[config.mk]
export PLATFORM = ihp-sg13g2
export DESIGN_NAME = mod_addsub_pipe
export DESIGN_NICKNAME = d
export VERILOG_FILES = /design/src/rtl/poly_arith_pkg.sv /design/src/rtl/mod_addsub_lane.sv /design/src/rtl/mod_addsub_pipe.sv
export SDC_FILE = /design/constraint.sdc
export NUM_CORES = 1
export LEC_CHECK = 0
export BUFFER_PORTS_ARGS = -buffer_cell sg13g2_buf_2
export CORE_MARGIN = 17
export CORE_UTILIZATION = 56
export DETAILED_ROUTE_END_ITERATION = 10
export PLACE_DENSITY = 0.86
export SLEW_MARGIN = 20
export SYNTH_ARGS = -nofsm -noshare
export SYNTH_HDL_FRONTEND = slang
export SYNTH_HIERARCHICAL = 1
export SYNTH_SLANG_ARGS = --single-unit
[constraint.sdc]
create_clock -name clk -period 4.3 [get_ports clk]
set_clock_uncertainty 0.05 [all_clocks]
set_input_delay 0.645 -clock clk [delete_from_list [all_inputs] [get_ports clk]]
set_output_delay 0.645 -clock clk [all_outputs]
set_load 0.005 [all_outputs]
[src/rtl/poly_arith_pkg.sv]
// Shared types and constants for ML-KEM polynomial arithmetic over Z_q.
package poly_arith_pkg;

  localparam int unsigned COEFF_W = 12;
  typedef logic [COEFF_W-1:0] coeff_t;
  localparam coeff_t Q = 12'd3329;

  // One extra bit holds an unreduced sum of two coefficients.
  typedef logic [COEFF_W:0] coeff_wide_t;
  localparam coeff_wide_t Q_WIDE = 13'd3329;

  localparam int unsigned MAX_MOD_LANES = 16;

endpackage

[src/rtl/mod_addsub_lane.sv]
// One lane of modular add/sub: a pre half producing the raw sum and compare
// flag, and a post half applying the conditional subtract of Q.
module mod_addsub_lane
  import poly_arith_pkg::*;
(
  input  logic [COEFF_W-1:0] a,
  input  logic [COEFF_W-1:0] b,
  input  logic               sub,
  output logic [COEFF_W:0]   pre_raw,
  output logic               pre_ge,
  input  logic [COEFF_W:0]   post_raw,
  input  logic               post_ge,
  output logic [COEFF_W-1:0] post_res
);

  coeff_wide_t a_w;
  coeff_wide_t b_w;
  coeff_wide_t addend;
  coeff_wide_t reduced;

  assign a_w = {1'b0, a};
  assign b_w = {1'b0, b};

  // Subtraction becomes a + (Q - b), so both modes share one reduction step.
  assign addend  = sub ? (Q_WIDE - b_w) : b_w;
  assign pre_raw = a_w + addend;
  assign pre_ge  = (pre_raw >= Q_WIDE);

  assign reduced  = post_raw - Q_WIDE;
  assign post_res = post_ge ? reduced[COEFF_W-1:0] : post_raw[COEFF_W-1:0];

endmodule

[src/rtl/mod_addsub_pipe.sv]
// Multi-lane pipelined modular add/sub over Z_q with a single global stall.
// Bubbles are kept; every stage advances together whenever the output is free.
module mod_addsub_pipe
  import poly_arith_pkg::*;
#(
  parameter int unsigned LANES       = 4,
  parameter int unsigned PIPE_STAGES = 2,
  parameter int unsigned TAG_W       = 4
) (
  input  logic                     clk,
  input  logic                     rst,
  input  logic                     valid_i,
  output logic                     ready_o,
  input  logic                     sub_i,
  input  logic [TAG_W-1:0]         tag_i,
  input  logic [LANES*COEFF_W-1:0] op1_i,
  input  logic [LANES*COEFF_W-1:0] op2_i,
  output logic                     valid_o,
  input  logic                     ready_i,
  output logic [TAG_W-1:0]         tag_o,
  output logic [LANES*COEFF_W-1:0] result_o
);

  localparam int unsigned DW = LANES * COEFF_W;
  localparam int unsigned WW = LANES * (COEFF_W + 1);

  if (PIPE_STAGES < 1 || PIPE_STAGES > 3) begin : g_bad_stages
    $error("mod_addsub_pipe: PIPE_STAGES must be 1..3, got %0d", PIPE_STAGES);
  end
  if (LANES < 1 || LANES > MAX_MOD_LANES) begin : g_bad_lanes
    $error("mod_addsub_pipe: LANES must be 1..%0d, got %0d", MAX_MOD_LANES, LANES);
  end

  logic adv;
  assign adv     = !valid_o || ready_i;
  assign ready_o = adv && !rst;

  // Valid and tag shift registers, one entry per pipeline stage.
  logic             vld_reg [PIPE_STAGES];
  logic [TAG_W-1:0] tag_reg [PIPE_STAGES];

  genvar gi;
  for (gi = 0; gi < PIPE_STAGES; gi++) begin : g_stage
    logic             vld_next;
    logic [TAG_W-1:0] tag_next;
    if (gi == 0) begin : g_head
      assign vld_next = valid_i;
      assign tag_next = tag_i;
    end else begin : g_body
      assign vld_next = vld_reg[gi-1];
      assign tag_next = tag_reg[gi-1];
    end
    always_ff @(posedge clk) begin
      if (rst) begin
        vld_reg[gi] <= 1'b0;
        tag_reg[gi] <= '0;
      end else if (adv) begin
        vld_reg[gi] <= vld_next;
        tag_reg[gi] <= tag_next;
      end
    end
  end

  assign valid_o = vld_reg[PIPE_STAGES-1];
  assign tag_o   = tag_reg[PIPE_STAGES-1];

  logic [WW-1:0]    pre_raw;
  logic [LANES-1:0] pre_ge;
  logic [WW-1:0]    post_raw_sel;
  logic [LANES-1:0] post_ge_sel;
  logic [DW-1:0]    post_res;

  for (gi = 0; gi < LANES; gi++) begin : g_lane
    mod_addsub_lane u_lane (
      .a        (op1_i[gi*COEFF_W +: COEFF_W]),
      .b        (op2_i[gi*COEFF_W +: COEFF_W]),
      .sub      (sub_i),
      .pre_raw  (pre_raw[gi*(COEFF_W+1) +: COEFF_W+1]),
      .pre_ge   (pre_ge[gi]),
      .post_raw (post_raw_sel[gi*(COEFF_W+1) +: COEFF_W+1]),
      .post_ge  (post_ge_sel[gi]),
      .post_res (post_res[gi*COEFF_W +: COEFF_W])
    );
  end

  if (PIPE_STAGES == 1) begin : g_one
    logic [DW-1:0] res_reg;
    assign post_raw_sel = pre_raw;
    assign post_ge_sel  = pre_ge;
    always_ff @(posedge clk) begin
      if (rst) begin
        res_reg <= '0;
      end else if (adv) begin
        res_reg <= post_res;
      end
    end
    assign result_o = res_reg;
  end else begin : g_multi
    logic [WW-1:0]    raw_reg;
    logic [LANES-1:0] ge_reg;
    logic [DW-1:0]    red_reg;
    // Stage 1 holds the unreduced sum and flag; stage 2 holds the reduced value.
    assign post_raw_sel = raw_reg;
    assign post_ge_sel  = ge_reg;
    always_ff @(posedge clk) begin
      if (rst) begin
        raw_reg <= '0;
        ge_reg  <= '0;
        red_reg <= '0;
      end else if (adv) begin
        raw_reg <= pre_raw;
        ge_reg  <= pre_ge;
        red_reg <= post_res;
      end
    end
    if (PIPE_STAGES == 3) begin : g_retime
      logic [DW-1:0] out_reg;
      always_ff @(posedge clk) begin
        if (rst) begin
          out_reg <= '0;
        end else if (adv) begin
          out_reg <= red_reg;
        end
      end
      assign result_o = out_reg;
    end else begin : g_direct
      assign result_o = red_reg;
    end
  end

endmodule
[ihp-sg13g2_excerpts/config.mk]
# Excerpt of ihp-sg13g2/config.mk
# The design's config.mk overrides what is set with ?=.
export DONT_USE_CELLS += \
sg13g2_lgcp_1 \
sg13g2_sighold \
sg13g2_slgcp_1 \
sg13g2_dfrbp_2
export CORE_MARGIN ?= 17.5
export PLACE_DENSITY ?= 0.65
export MIN_ROUTING_LAYER    ?= Metal2
export MAX_ROUTING_LAYER    ?= Metal5
[ihp-sg13g2_excerpts/tech.lef]
# Excerpt of ihp-sg13g2/lef/sg13g2_tech.lef
LAYER Metal1
  TYPE ROUTING ;
  DIRECTION HORIZONTAL ;
  PITCH 0.42 ;
  WIDTH 0.16 ;
END Metal1
LAYER Metal2
  TYPE ROUTING ;
  DIRECTION VERTICAL ;
  PITCH 0.48 ;
  WIDTH 0.20 ;
END Metal2
LAYER Metal3
  TYPE ROUTING ;
  DIRECTION HORIZONTAL ;
  PITCH 0.42 ;
  WIDTH 0.20 ;
END Metal3
LAYER Metal4
  TYPE ROUTING ;
  DIRECTION VERTICAL ;
  PITCH 0.48 ;
  WIDTH 0.20 ;
END Metal4
LAYER Metal5
  TYPE ROUTING ;
  DIRECTION HORIZONTAL ;
  PITCH 0.42 ;
  WIDTH 0.20 ;
END Metal5
# Excerpt of ihp-sg13g2/lef/sg13g2_stdcell.lef
SITE CoreSite
  CLASS CORE ;
  SIZE 0.48 BY 3.78 ;
END CoreSite
[ihp-sg13g2_excerpts/setRC.tcl]
# Excerpt of ihp-sg13g2/setRC.tcl
# Resistance in kohm and capacitance in pF, per um of wire. Final timing uses extracted values instead.
set_layer_rc -layer Metal2 -resistance 2.53519E-03 -capacitance 1.69121E-04
set_layer_rc -layer Metal3 -resistance 1.54329E-03 -capacitance 1.82832E-04
set_layer_rc -layer Metal4 -resistance 6.31424E-04 -capacitance 1.66454E-04
set_layer_rc -layer Metal5 -resistance 6.84051E-04 -capacitance 8.57431E-05
set_wire_rc -signal -resistance 2.07259E-03 -capacitance 1.73072E-04
set_wire_rc -clock -resistance 2.48603E-03 -capacitance 1.44812E-04
[ihp-sg13g2_excerpts/cells.lib]
/* Excerpt of the cell library that the flow read, with its values unchanged. Cells: for some kinds
   of gate, the type with the most instances after synthesis of run 1. It also covers part of the
   worst setup path after synthesis of run 1. Delay tables are given for some arcs of that path.
   Other cells, attributes and tables are omitted. */
/* ihp-sg13g2/lib/sg13g2_stdcell_typ_1p20V_25C.lib */
library (sg13g2_stdcell_typ_1p20V_25C) {
  delay_model : table_lookup;
  capacitive_load_unit (1,pf);
  leakage_power_unit : "1pW";
  time_unit : "1ns";
  voltage_unit : "1V";
  nom_temperature : 25;
  nom_voltage : 1.2;
  operating_conditions (sg13g2_stdcell_typ_1p20V_25C) {
    process : 1;
    temperature : 25;
    voltage : 1.2;
  }
  lu_table_template (TIMING_DELAY_7x7ds1) {
    variable_1 : input_net_transition;
    variable_2 : total_output_net_capacitance;
  }
  cell (sg13g2_a21oi_2) {
    area : 14.5152;
    pin (Y) {
      direction : "output";
      function : "!((A1*A2)+B1)";
      timing () {
        related_pin : "A2";
        timing_sense : negative_unate;
        timing_type : combinational;
        cell_fall (TIMING_DELAY_7x7ds1) {
          index_1 ("0.0186, 0.0966, 0.174, 0.3294, 0.6408, 1.263, 2.5074");
          index_2 ("0.001, 0.0468, 0.078, 0.1296, 0.216, 0.36, 0.6");
          values ( \
            "0.0407251, 0.137925, 0.202065, 0.307787, 0.48467, 0.778815, 1.269", \
            "0.0687005, 0.175312, 0.239961, 0.345859, 0.522582, 0.817359, 1.30722", \
            "0.0866366, 0.20758, 0.274904, 0.381935, 0.558917, 0.853367, 1.34405", \
            "0.11129, 0.26087, 0.336004, 0.449969, 0.630277, 0.925324, 1.41572", \
            "0.144108, 0.344108, 0.436008, 0.566609, 0.763178, 1.06845, 1.56157", \
            "0.187736, 0.467709, 0.587161, 0.751876, 0.984449, 1.32542, 1.84446", \
            "0.247789, 0.635837, 0.80511, 1.02643, 1.32488, 1.7403, 2.3329" \
          );
        }
      }
    }
    pin (A1) {
      direction : "input";
      capacitance : 0.00581304;
    }
    pin (A2) {
      direction : "input";
      capacitance : 0.00608028;
    }
    pin (B1) {
      direction : "input";
      capacitance : 0.00564011;
    }
  }
  cell (sg13g2_dfrbpq_1) {
    area : 48.9888;
    cell_leakage_power : 510.516;
    pin (Q) {
      direction : "output";
      function : "IQ";
    }
    pin (CLK) {
      direction : "input";
      capacitance : 0.00276968;
    }
    pin (D) {
      direction : "input";
      capacitance : 0.00141962;
    }
    pin (RESET_B) {
      direction : "input";
      capacitance : 0.00508666;
    }
    ff (IQ,IQN) {
      clear : "RESET_B'";
      clocked_on : "CLK";
      next_state : "D";
    }
  }
  cell (sg13g2_mux2_1) {
    area : 18.144;
    cell_leakage_power : 246.339;
    pin (X) {
      direction : "output";
      function : "(!S*A0)+(S*A1)";
    }
    pin (A0) {
      direction : "input";
      capacitance : 0.00278055;
    }
    pin (A1) {
      direction : "input";
      capacitance : 0.00288461;
    }
    pin (S) {
      direction : "input";
      capacitance : 0.00505031;
    }
  }
  cell (sg13g2_nor2b_1) {
    area : 9.072;
    cell_leakage_power : 130.258;
    pin (Y) {
      direction : "output";
      function : "!(A+!B_N)";
    }
    pin (A) {
      direction : "input";
      capacitance : 0.00292348;
    }
    pin (B_N) {
      direction : "input";
      capacitance : 0.00226593;
    }
  }
  cell (sg13g2_nor4_1) {
    area : 10.8864;
    pin (Y) {
      direction : "output";
      function : "!(A+B+C+D)";
      timing () {
        related_pin : "A";
        timing_sense : negative_unate;
        timing_type : combinational;
        cell_rise (TIMING_DELAY_7x7ds1) {
          index_1 ("0.0186, 0.0966, 0.174, 0.3294, 0.6408, 1.263, 2.5074");
          index_2 ("0.001, 0.0234, 0.039, 0.0648, 0.108, 0.18, 0.3");
          values ( \
            "0.11587, 0.382602, 0.56597, 0.868755, 1.37557, 2.22015, 3.62772", \
            "0.141161, 0.408673, 0.592505, 0.895954, 1.40331, 2.24826, 3.6561", \
            "0.158012, 0.427982, 0.612178, 0.915749, 1.42368, 2.26837, 3.67606", \
            "0.18102, 0.462158, 0.646941, 0.950795, 1.46273, 2.30383, 3.71338", \
            "0.208862, 0.519243, 0.710474, 1.01744, 1.52613, 2.37165, 3.78028", \
            "0.236476, 0.607658, 0.814623, 1.13724, 1.65633, 2.50466, 3.91235", \
            "0.267911, 0.735866, 0.97832, 1.33281, 1.88841, 2.76148, 4.1777" \
          );
        }
      }
    }
    pin (A) {
      direction : "input";
      capacitance : 0.00298675;
    }
    pin (B) {
      direction : "input";
      capacitance : 0.003003;
    }
    pin (C) {
      direction : "input";
      capacitance : 0.00297233;
    }
    pin (D) {
      direction : "input";
      capacitance : 0.00283259;
    }
  }
}
[Word level (Yosys, flattened, before mapping)]
Memory sizes are Yosys's and may differ from the RTL's.
Index checks and enable logic that the tools add are counted.
Word-level totals
  flip-flop bits (word level): 103
  bits in writable memories: 10
  input port bits: 105
  output and inout port bits: 54
  logic and storage cells: 46
  memories kept: 2
Memories
  tag_reg: words 2, width 4, rd ports 2, clocked after Yosys merged registers in 0, write ports 2, line mod_addsub_pipe.sv:40  | logic [TAG_W-1:0] tag_reg [PIPE_STAGES];
  vld_reg: words 2, width 1, rd ports 2, clocked after Yosys merged registers in 0, write ports 2, line mod_addsub_pipe.sv:39  | logic vld_reg [PIPE_STAGES];
Cells by class
  add/subtract/negate cells: 12
  $lt $le $gt $ge: 4
  mux-type cells: 17
  bitwise gates (word level): 4
  reduce and logical (&&, ||, !) cells: 4
Operators with widths (number)
  $add 12x13->13: 4
  $ge 13x12->1 const B: 4
  $mux 13: 4
  $sub 12x12->13 const A: 4
  $mux 12: 4
  $sub 12x12->12 const B: 4
  $mux 4: 2
  $mux 1: 7
  $or 1x1->1: 4
  $logic_not 1->1: 2
  $logic_and 1x1->1: 1
  $logic_or 1x1->1: 1

[Longest topological paths before layout]
Gate-level depths: netlist of run 1.
An unclocked memory read counts as a cell.
  word-level depth: 7
  depth in mapped cells: 16
  mapped depth without buffers: 14

[Modules after synthesis]
Netlist of run 1, hierarchy kept.
By module, submodules not included
  mod_addsub_pipe: times used 1, cells an instance 493, area each 10438.2 um^2, sequential area each 5584.7 um^2
  mod_addsub_lane: times used 4, cells an instance 231, area each 2456.5 um^2, sequential area each 0.0 um^2

[Worst setup path after synthesis of run 1]
No wires, ideal clock.
  kind: input to register
  from: input port op2_i[37]
  to: register g_multi.ge_reg[3]
  library setup time: 122 ps
  arrival time: 2589 ps
  data required time: 4128 ps
  slack: 1539 ps
  cell stages on the path: 15
  buffers on the path: 1
  cells stage by stage: buf_16 -> and2_1 -> o21ai_1 -> a21o_1 -> a221oi_1 -> a221oi_1 -> nor4_1 -> xnor2_1 -> or4_1 -> o21ai_1 -> a21oi_2 -> o21ai_1 -> nand4_1 -> nor2b_1 -> mux2_1
Between the ends
  word-level cells in the longest chain between the ends: 4
RTL lines
  from (decl): line mod_addsub_pipe.sv:17  | input logic [LANES*COEFF_W-1:0] op2_i,
  $sub 12x12->13: line mod_addsub_lane.sv:25  | assign addend = sub ? (Q_WIDE - b_w) : b_w;
  $mux 13 (*): line mod_addsub_lane.sv:25
  $add 12x13->13 (*): line mod_addsub_lane.sv:26  | assign pre_raw = a_w + addend;
  via pre_raw[45]: line mod_addsub_pipe.sv:67  | logic [WW-1:0] pre_raw;
  $ge 13x12->1 (*): line mod_addsub_lane.sv:27  | assign pre_ge = (pre_raw >= Q_WIDE);
  via pre_ge[3]: line mod_addsub_pipe.sv:68  | logic [LANES-1:0] pre_ge;
  to (signal assigned): line mod_addsub_pipe.sv:112  | ge_reg <= pre_ge;
  to (decl): line mod_addsub_pipe.sv:100  | logic [LANES-1:0] ge_reg;
Mark *: on every way through the listed nets, which the timed path passes. The rest lies on a longest branch.
A chain may end at the register's enable or synchronous reset.

[Worst setup path in the final report of run 1]
  from: input port sub_i
  to: register g_multi.ge_reg[3]
Between the ends
  word-level cells in the longest chain between the ends: 3
RTL lines
  from (decl): line mod_addsub_pipe.sv:14  | input logic sub_i,
  $mux 13: line mod_addsub_lane.sv:25
  $add 12x13->13: line mod_addsub_lane.sv:26
  $ge 13x12->1: line mod_addsub_lane.sv:27
  via pre_ge[3]: line mod_addsub_pipe.sv:68
The timed path passes the listed nets, and every way through them passes these cells.

[The excerpt's cells in the synthesized netlist of run 1]
Instances and area
  nor2b_1: number 262, area 2376.9 um^2
  dfrbpq_1: number 114, area 5584.7 um^2
  mux2_1: number 113, area 2050.3 um^2
  nor4_1: number 32, area 348.4 um^2
  a21oi_2: number 12, area 174.2 um^2
  other types (36): number 884, area 9730.0 um^2
  total: number 1417, area 20264.4 um^2

[Cell delays on the worst setup path before layout of run 1]
No wires, ideal clock.
Launch
  kind: input to register
  input arrival: 0.6450 ns
Arcs
  buf_16: arc A->X, transitions rise->rise, input slew 0.0000 ns, load 0.0328 pF, arc delay 0.0533 ns
  and2_1: arc A->X, transitions rise->rise, input slew 0.0213 ns, load 0.0035 pF, arc delay 0.0752 ns
  o21ai_1: arc A2->Y, transitions rise->fall, input slew 0.0286 ns, load 0.0027 pF, arc delay 0.0497 ns
  a21o_1: arc A1->X, transitions fall->fall, input slew 0.0395 ns, load 0.0030 pF, arc delay 0.1056 ns
  a221oi_1: arc A2->Y, transitions fall->rise, input slew 0.0280 ns, load 0.0180 pF, arc delay 0.2736 ns
  a221oi_1: arc B1->Y, transitions rise->fall, input slew 0.2898 ns, load 0.0210 pF, arc delay 0.2488 ns
  nor4_1: arc A->Y, transitions fall->rise, input slew 0.2000 ns, load 0.0056 pF, arc delay 0.2183 ns
  xnor2_1: arc A->Y, transitions rise->fall, input slew 0.1713 ns, load 0.0048 pF, arc delay 0.1150 ns
  or4_1: arc A->X, transitions fall->fall, input slew 0.0630 ns, load 0.0032 pF, arc delay 0.2096 ns
  o21ai_1: arc A2->Y, transitions fall->rise, input slew 0.0426 ns, load 0.0062 pF, arc delay 0.1044 ns
  a21oi_2: arc A2->Y, transitions rise->fall, input slew 0.0997 ns, load 0.0121 pF, arc delay 0.0954 ns
  o21ai_1: arc A2->Y, transitions fall->rise, input slew 0.0671 ns, load 0.0031 pF, arc delay 0.0921 ns
  nand4_1: arc D->Y, transitions rise->fall, input slew 0.0744 ns, load 0.0022 pF, arc delay 0.1114 ns
  nor2b_1: arc B_N->Y, transitions fall->fall, input slew 0.0712 ns, load 0.0027 pF, arc delay 0.0857 ns
  mux2_1: arc A0->X, transitions fall->fall, input slew 0.0367 ns, load 0.0014 pF, arc delay 0.1060 ns
End of the path
  arrival time: 2.5890 ns
  data required time: 4.1283 ns
  slack: 1.5392 ns

==> impl_metrics.ini, run 1 <==
[outcome]
outcome = finished, violations left
violations = max-fanout violations

[critical_path]
worst-path-buf-inv = 4
crit_chain = buf_2 -> buf_1 -> buf_1 -> nor2b_1 -> o21ai_1 -> a21o_1 -> a221oi_1 -> a221oi_1 -> nor4_2 -> a21o_2 -> a21oi_2 -> o21ai_1 -> inv_1 -> o21ai_1 -> nand4_1 -> nor2b_1 -> mux2_1
worstPathRequired_ns = 4.43
critPathLaunch = sub_i
start_kind = input pin
cp_top_family = compound AO/OA/AOI/OAI gates
end_kind = flop
crit_type = input pin to flop
crit_path_frequent_cell = o21ai_1
timing.rr.start = vld_reg[1]
critPathArrivalTime_ns = 3.49
worst-path-max-fanout = 8
cpPeakStageDelay_ns = 0.35
critical_path.slowest_cell = a221oi_1
crit_cells = 17
worst_r2r_path_depth = 6

[power]
power_uw = 3510
leakagePower_uw = 0.911
power_density_nw_per_um2 = 159
ir_drop_uv = 2410

[timing]
rsz0062_at_grt = no
slew_violations = 0
fin_tns_setup_ns = 0
slew_headroom_pct = 82.7
period_minus_slack_ns = 3.36
finalCritPeriodShare_pct = 78.1
max_freq_mhz = 298
finalSetupViolCount = 0
drv_fanout = 1
finalHoldViolCount = 0
layout_setup_ws_ns = 0.943
worst_slew_pin_slew_ns = 0.435

[place]
portBuffers = 158
dp_hpwl_um = 29500
dpl-instance-area_um2 = 21300
pre_cts_ws_ns = 0.715
place_congestion = 0.531

[routing]
routed_wl_um = 35500
viasPerCell = 5.81
wl_per_cell_um = 21.0
wl_metal4_um = 1160
vias = 9825
metal2Wirelength_um = 20000
antenna_left = 0
drtIter0Drc = 591
dr.pass1.iters = 5
drc = 0
dr_wl_metal3_um = 14400

[clocking]
cts_hold_buf = 0
cts_buffers = 17
cts_root_buf = buf_8
cts_sinks = 110
cts_max_level = 4
cts_tree = built
clk_latency_ns = 0.30
clk_pin_slew_ns = 0.03
cts_resized = 0
cts_setup_buffers = 0
clock_path_buffers = 2

[floorplan]
n_tap_cell = 0
die_w_um = 222
start_util_pct = 57.0
core_area_um2 = 34800
pin_count = 159
fp.dieArea_um2 = 49300
row_count = 49
die_h_um = 222

[layout]
fill_cells = 1821
multiInputGateArea_um2 = 12700
fin_area_um2 = 22100
drive_above_1_share_pct = 13.5
diodes = 0
nNetsFinal = 1796
post-route-util_pct = 63.5
regArea_um2 = 5390
synthToLayoutAreaGrowth_pct = 11.3

[global_route]
grt_util_metal3_pct = 13.7
antenna_found_initial = 0
gr-total-overflow = 0
grt_use_metal4_pct = 0
grtUsageTotal_pct = 9.44
grt_pass1_wl_um = 58000
first_global_vias = 9733
busiest_layer = Metal2
grt_max_degree = 17
grtUsagemetal2_pct = 25.2

[synth]
synthCells = 1389
yosysWarnings = 7
avgSynthCellArea_um2 = 14.3
synth_area_um2 = 19800

[job]
maxCapViolCount = 0

[min_path]
hold_class = flop to flop
hold_start = vld_reg[0]
hold_path_depth = 2
## tightest hold or removal path: cells and delay by family, from the launching register on
family,cells,cell delay [ns]
flops,1,0.17
buf+inv,1,0.03
compound gates,1,0.05
## where the power goes
| part | switching [uW] | internal [uW] |
|---|---|---|
| Sequential | 85.0 | 1600 |
| Combinational | 435 | 544 |
| Clock | 283 | 558 |
## layout by cell type, fill, tap and decap left out, types with 24 or more instances in the layout
cell type	count
nor2b_1	254
nand3_1	28
dfrbpq_1	110
nand2_1	76
a21oi_1	41
xnor2_1	100
buf_2	158
inv_1	51
nor3_1	40
mux2_1	109
nand2b_1	57
nor2_1	69
xor2_1	68
and2_1	24
nor4_1	32
tiehi	110
buf_1	86
o21ai_1	108
## metrics by stage
step | hold WS, ns | instances
2_1_floorplan | 0.215 | 1498
3_3_place_gp | 0.226 | 1672
3_5_place_dp | 0.226 | 1672
4_1_cts | 0.225 | 1691
5_1_grt | 0.251 | 1691
6_report | 0.233 | 1691
## path summary, 6_finish.rpt
| path | endpoint | slack, ns |
|---|---|---|
| hold reg to reg | vld_reg[1] | 0.23 |
| setup reg to reg | g_multi.raw_reg[33] | 2.65 |
| setup / recovery | g_multi.ge_reg[3] | 0.94 |
| hold / removal | vld_reg[1] | 0.23 |
## routing by layer
layer	part of all wire, %	vias up
Metal1	-	5285
Metal5	0.011	-
Metal3	40	261
Metal2	56	4277
Metal4	3.3	2
## layout make-up
| class | instances | share of cell area, % |
|---|---|---|
| repair buffers | 244 | 9.32 |
| inverters | 57 | 1.47 |
| clock inverters | 2 | 0.0493 |
| tie cells | 110 | 3.62 |
| multi-input cells | 1151 | 57.7 |
| clock buffers | 17 | 3.40 |
| flip-flops and latches | 110 | 24.4 |
Power figures use the tool's default switching activity.
==> run 2: changes to the inputs <==
- ABC_AREA: unset -> 1
- CORE_UTILIZATION: 56 -> 53
- PLACE_DENSITY: 0.86 -> 0.88
- clock period: 4.3 -> 3 ns (I/O delays scaled with it)
==> impl_metrics.ini, run 2 <==
[critical_path]
critPathArrivalTime_ns = 2.40
worst-path-max-fanout = 8
end_kind = flop
worst_r2r_path_depth = 8
worstPathRequired_ns = 3.13
timing.rr.start = vld_reg[1]
start_kind = input pin
r2r-end = g_multi.raw_reg[5]
cpPeakStageDelay_ns = 0.21
crit_path_frequent_cell = nand2_2
crit_type = input pin to flop
critical_path.slowest_cell = buf_2
rrSetupSlack_ns = 1.57

[outcome]
violations = max-fanout violations
outcome = finished, violations left

[layout]
multiInputGateArea_um2 = 8450
nNetsFinal = 1602
drive_above_1_share_pct = 16.8
synthToLayoutAreaGrowth_pct = 17.9
regArea_um2 = 5390
fill_cells = 1514
final_common_cell = nand2_1
layout_common_cells = 273 x nand2_1, 250 x nand3_1, 160 x buf_2, 125 x inv_1
diodes = 0

[timing]
max_freq_mhz = 440
finalCritPeriodShare_pct = 75.8
finalHoldViolCount = 0
finalSetupViolCount = 0
rsz0062_at_grt = no
holdWs_ns = 0.240
period_minus_slack_ns = 2.28
drv_fanout = 1
slew_violations = 0
worst_slew_pin_slew_ns = 0.255
slew_headroom_pct = 89.8
fin_tns_setup_ns = 0

[floorplan]
row_count = 44
die_h_um = 204
die_w_um = 204
start_util_pct = 54.4
n_tap_cell = 0
pin_count = 159
core_area_um2 = 28300
fp.dieArea_um2 = 41700

[job]
maxCapViolCount = 0

[synth]
synth_area_um2 = 15400
synthCells = 1189
avgSynthCellArea_um2 = 12.9
yosysWarnings = 7

[power]
ir_drop_uv = 4540
power_density_nw_per_um2 = 248
leakagePower_uw = 0.732

[routing]
wl_per_cell_um = 18.3
vias = 7736
drtIter0Drc = 396
dr.pass1.iters = 4
drc = 0
routed_wl_um = 27400
antenna_left = 0
viasPerCell = 5.17

[global_route]
gr-total-overflow = 0
grtUsageTotal_pct = 8.90
grt_pass1_wl_um = 44700
grt_max_degree = 17
antenna_found_initial = 0
first_global_vias = 7661

[min_path]
hold_path_depth = 2
hold_start = g_multi.raw_reg[21]
hold_class = flop to flop
min_to = g_multi.raw_reg[21]

[clocking]
cts_sinks = 110
cts_buffers = 17
clk_pin_slew_ns = 0.03
cts_setup_buffers = 0
cts_root_buf = buf_8
cts_tree = built
clock_path_buffers = 2
clk_latency_ns = 0.30
cts_hold_buf = 0
cts_max_level = 4
cts_resized = 0

[place]
place_congestion = 0.532
dp_hpwl_um = 22900
portBuffers = 158
==> run 2: per-layer routing <==
layer	vias to the layer above	wire (um)	GRT usage, %	part of all wire, %
Metal1	4372	-	-	-
Metal2	3231	16100	24.5	59
Metal3	133	10500	12.5	38
Metal4	0	897	0	3.3
Metal5	-	0	0	0
==> run 2: area by class of cell <==
class,count,share of cell area (%)
multi-input combinational,899,46.7
sequential,110,29.7
timing repair buffer,231,10.9
tie,110,4.41
inverter,128,4.16
clock buffer,17,4.14
clock inverter,2,0.0601
==> run 2: worst max-delay path, delay by kind of cell <==
family / cells / cell delay, ns
buffers and inverters: 3 / 0.39
AO/OA/AOI/OAI: 1 / 0.12
AND/OR/NAND/NOR: 21 / 1.46
==> run 2: worst max-delay path by stage <==
stage / from / to / cells after the start
floorplan: op2_i[2] / g_multi.ge_reg[0] / 19
global placement: sub_i / g_multi.ge_reg[3] / 26
detailed placement: sub_i / g_multi.ge_reg[3] / 26
CTS: sub_i / g_multi.ge_reg[3] / 26
global route: sub_i / g_multi.ge_reg[3] / 26
finish: sub_i / g_multi.ge_reg[2] / 25
==> run 2: power by group <==
part | internal, uW | switching (uW) | total [uW]
combinational | 421 | 499 | 919
sequential | 2270 | 106 | 2370
clock | 800 | 409 | 1210
==> run 2: through the flow <==
stage / setup WS (ns) / cell area, um2 / power (uW) / std cells / utilization [%]
after floorplan: 1.02 / 16200 / 3040 / 1298 / -
after global placement: 0.528 / 17400 / 3270 / 1478 / 61.4
after detailed placement: 0.418 / 17400 / 3310 / 1478 / 61.4
after CTS: 0.745 / 18100 / 4530 / 1497 / 64.1
after global routing: 0.514 / 18100 / 4720 / 1497 / 64.1
final: 0.725 / 18100 / 4500 / 1497 / 64.1
==> run 3: changes to the inputs <==
- clock period: 3 -> 1.85 ns (I/O delays scaled with it)
==> impl_metrics.ini, run 3 (synthesis results as in run 2) <==
[routing]
routed_wl_um = 30700
dr.pass1.iters = 5
vias = 8664
drc = 0
viasPerCell = 5.06
drtIter0Drc = 400
antenna_left = 0
wl_per_cell_um = 17.9

[place]
pre_cts_ws_ns = -0.280
dp_hpwl_um = 24700
dpl-instance-area_um2 = 18800
place_congestion = 0.533
portBuffers = 158

[layout]
synthToLayoutAreaGrowth_pct = 29.9
fin_area_um2 = 20000
diodes = 0
drive_above_1_share_pct = 17.5
nNetsFinal = 1817
layout_common_cells = 275 x buf_1, 250 x nand3_1, 244 x nand2_1, 164 x buf_2, 124 x inv_1
post-route-util_pct = 70.6
final_common_cell = buf_1
fill_cells = 1411

[critical_path]
r2r-end = result_o[30]
crit_type = input pin to flop
cpPeakStageDelay_ns = 0.15
end_kind = flop
timing.rr.start = g_multi.raw_reg[26]
worst-path-max-fanout = 3
crit_chain = buf_2 -> nor2_2 -> nand2b_1 -> or2_1 -> or2_1 -> nor2_2 -> nand2_2 -> a21o_1 -> a21oi_2 -> o21ai_1 -> o21ai_1 -> nand2_1 -> nor2b_2 -> nand3_1 -> buf_1 -> nand2_2 -> nor2_2 -> nand2_1 -> nand2_2 -> nand3_1 -> nand2_1
worstPathRequired_ns = 1.97
start_kind = input pin
critPathArrivalTime_ns = 1.97
worst_r2r_path_depth = 12
critical_path.slowest_cell = a21o_1
rrSetupSlack_ns = 0.50

[outcome]
violations = max-fanout violations
outcome = finished, violations left

[timing]
slew_violations = 0
finalSetupViolCount = 0
period_minus_slack_ns = 1.85
fin_tns_setup_ns = 0
worst_slew_pin_slew_ns = 0.251
slew_headroom_pct = 90.0
rsz0062_at_grt = yes
layout_setup_ws_ns = 0.000464
finalCritPeriodShare_pct = 100
finalHoldViolCount = 0
max_freq_mhz = 541
drv_fanout = 1

[min_path]
hold_path_depth = 2
hold_start = rst
hold_class = input pin to flop
min_to = vld_reg[1]

[floorplan]
row_count = 44
n_tap_cell = 0
start_util_pct = 54.4
core_area_um2 = 28300
pin_count = 159
die_h_um = 204
fp.dieArea_um2 = 41700
die_w_um = 204

[global_route]
first_global_vias = 8182
grtUsageTotal_pct = 9.48
grt_pass1_wl_um = 48100
gr-total-overflow = 0
grt_max_degree = 17
antenna_found_initial = 0

[clocking]
cts_sinks = 110
cts_hold_buf = 0
clock_path_buffers = 2
cts_root_buf = buf_8
clk_latency_ns = 0.30
cts_buffers = 17
clk_pin_slew_ns = 0.03
cts_max_level = 4
cts_tree = built

[job]
maxCapViolCount = 0

[power]
p_sw_share_pct = 23.3
ir_drop_uv = 14800
power_density_nw_per_um2 = 382
switchingPower_uw = 1780
seqPwrFrac_pct = 50.5
power_uw = 7610
clkPwrFrac_pct = 26.2
p_int_uw = 5840
leakagePower_uw = 0.641
power_frac_comb_pct = 23.3
## run 3: worst max-delay path, delay by kind of cell
| kind | cells | cell delay (ns) |
|---|---|---|
| and+or+nand+nor | 15 | 1.17 |
| AOI/OAI and AO/OA | 4 | 0.39 |
| buffers and inverters | 2 | 0.14 |
## run 3: cell type report
class	instances	area (um2)	area share (%)
flip-flops and latches	110	5390	27.0
clock inverters	2	10.9	0.0545
clock buffers	17	749	3.75
repair buffers	446	3670	18.4
tie cells	110	798	4.00
inverters	128	755	3.78
multi-input cells	899	8580	43.0
## run 3: worst max path at each step
stage,start,endpoint,slack (ns),depth (start not counted)
6_report,op2_i[26],g_multi.ge_reg[2],0.0005,21
5_1_grt,sub_i,g_multi.ge_reg[2],-0.16,25
4_1_cts,sub_i,g_multi.ge_reg[2],0.02,25
3_5_place_dp,sub_i,g_multi.ge_reg[2],-0.28,25
3_3_place_gp,sub_i,g_multi.ge_reg[0],-0.18,26
2_1_floorplan,op2_i[2],g_multi.ge_reg[0],0.04,19
## run 3: timing repair
action                     in CTS  in global routing
setup buffers                   0                 18
setup endpoints to repair       0                 13
gates resized for setup         0                 46
## run 3: layer usage
layer | vias up | wire (um) | GRT usage, %
Metal5 | - | 0 | 0
Metal4 | 0 | 1290 | 0.319
Metal3 | 216 | 11200 | 13.0
Metal2 | 3656 | 18200 | 26.2
Metal1 | 4792 | - | -
## run 3: metrics by stage
step	std cells	hold slack (ns)
floorplan	1298	0.218
global placement	1675	0.227
detailed placement	1675	0.233
CTS	1694	0.0586
global route	1712	0.0610
finish	1712	0.0785
## run 3: power groups by stage
stage | Clock (uW) | Sequential, uW | Combinational, uW
3_3_place_gp | 0 | 3860 | 1640
4_1_cts | 2030 | 3850 | 1710
5_1_grt | 2120 | 3870 | 1980
3_5_place_dp | 0 | 3870 | 1700
2_1_floorplan | 0 | 3830 | 1090
6_report | 1990 | 3850 | 1770
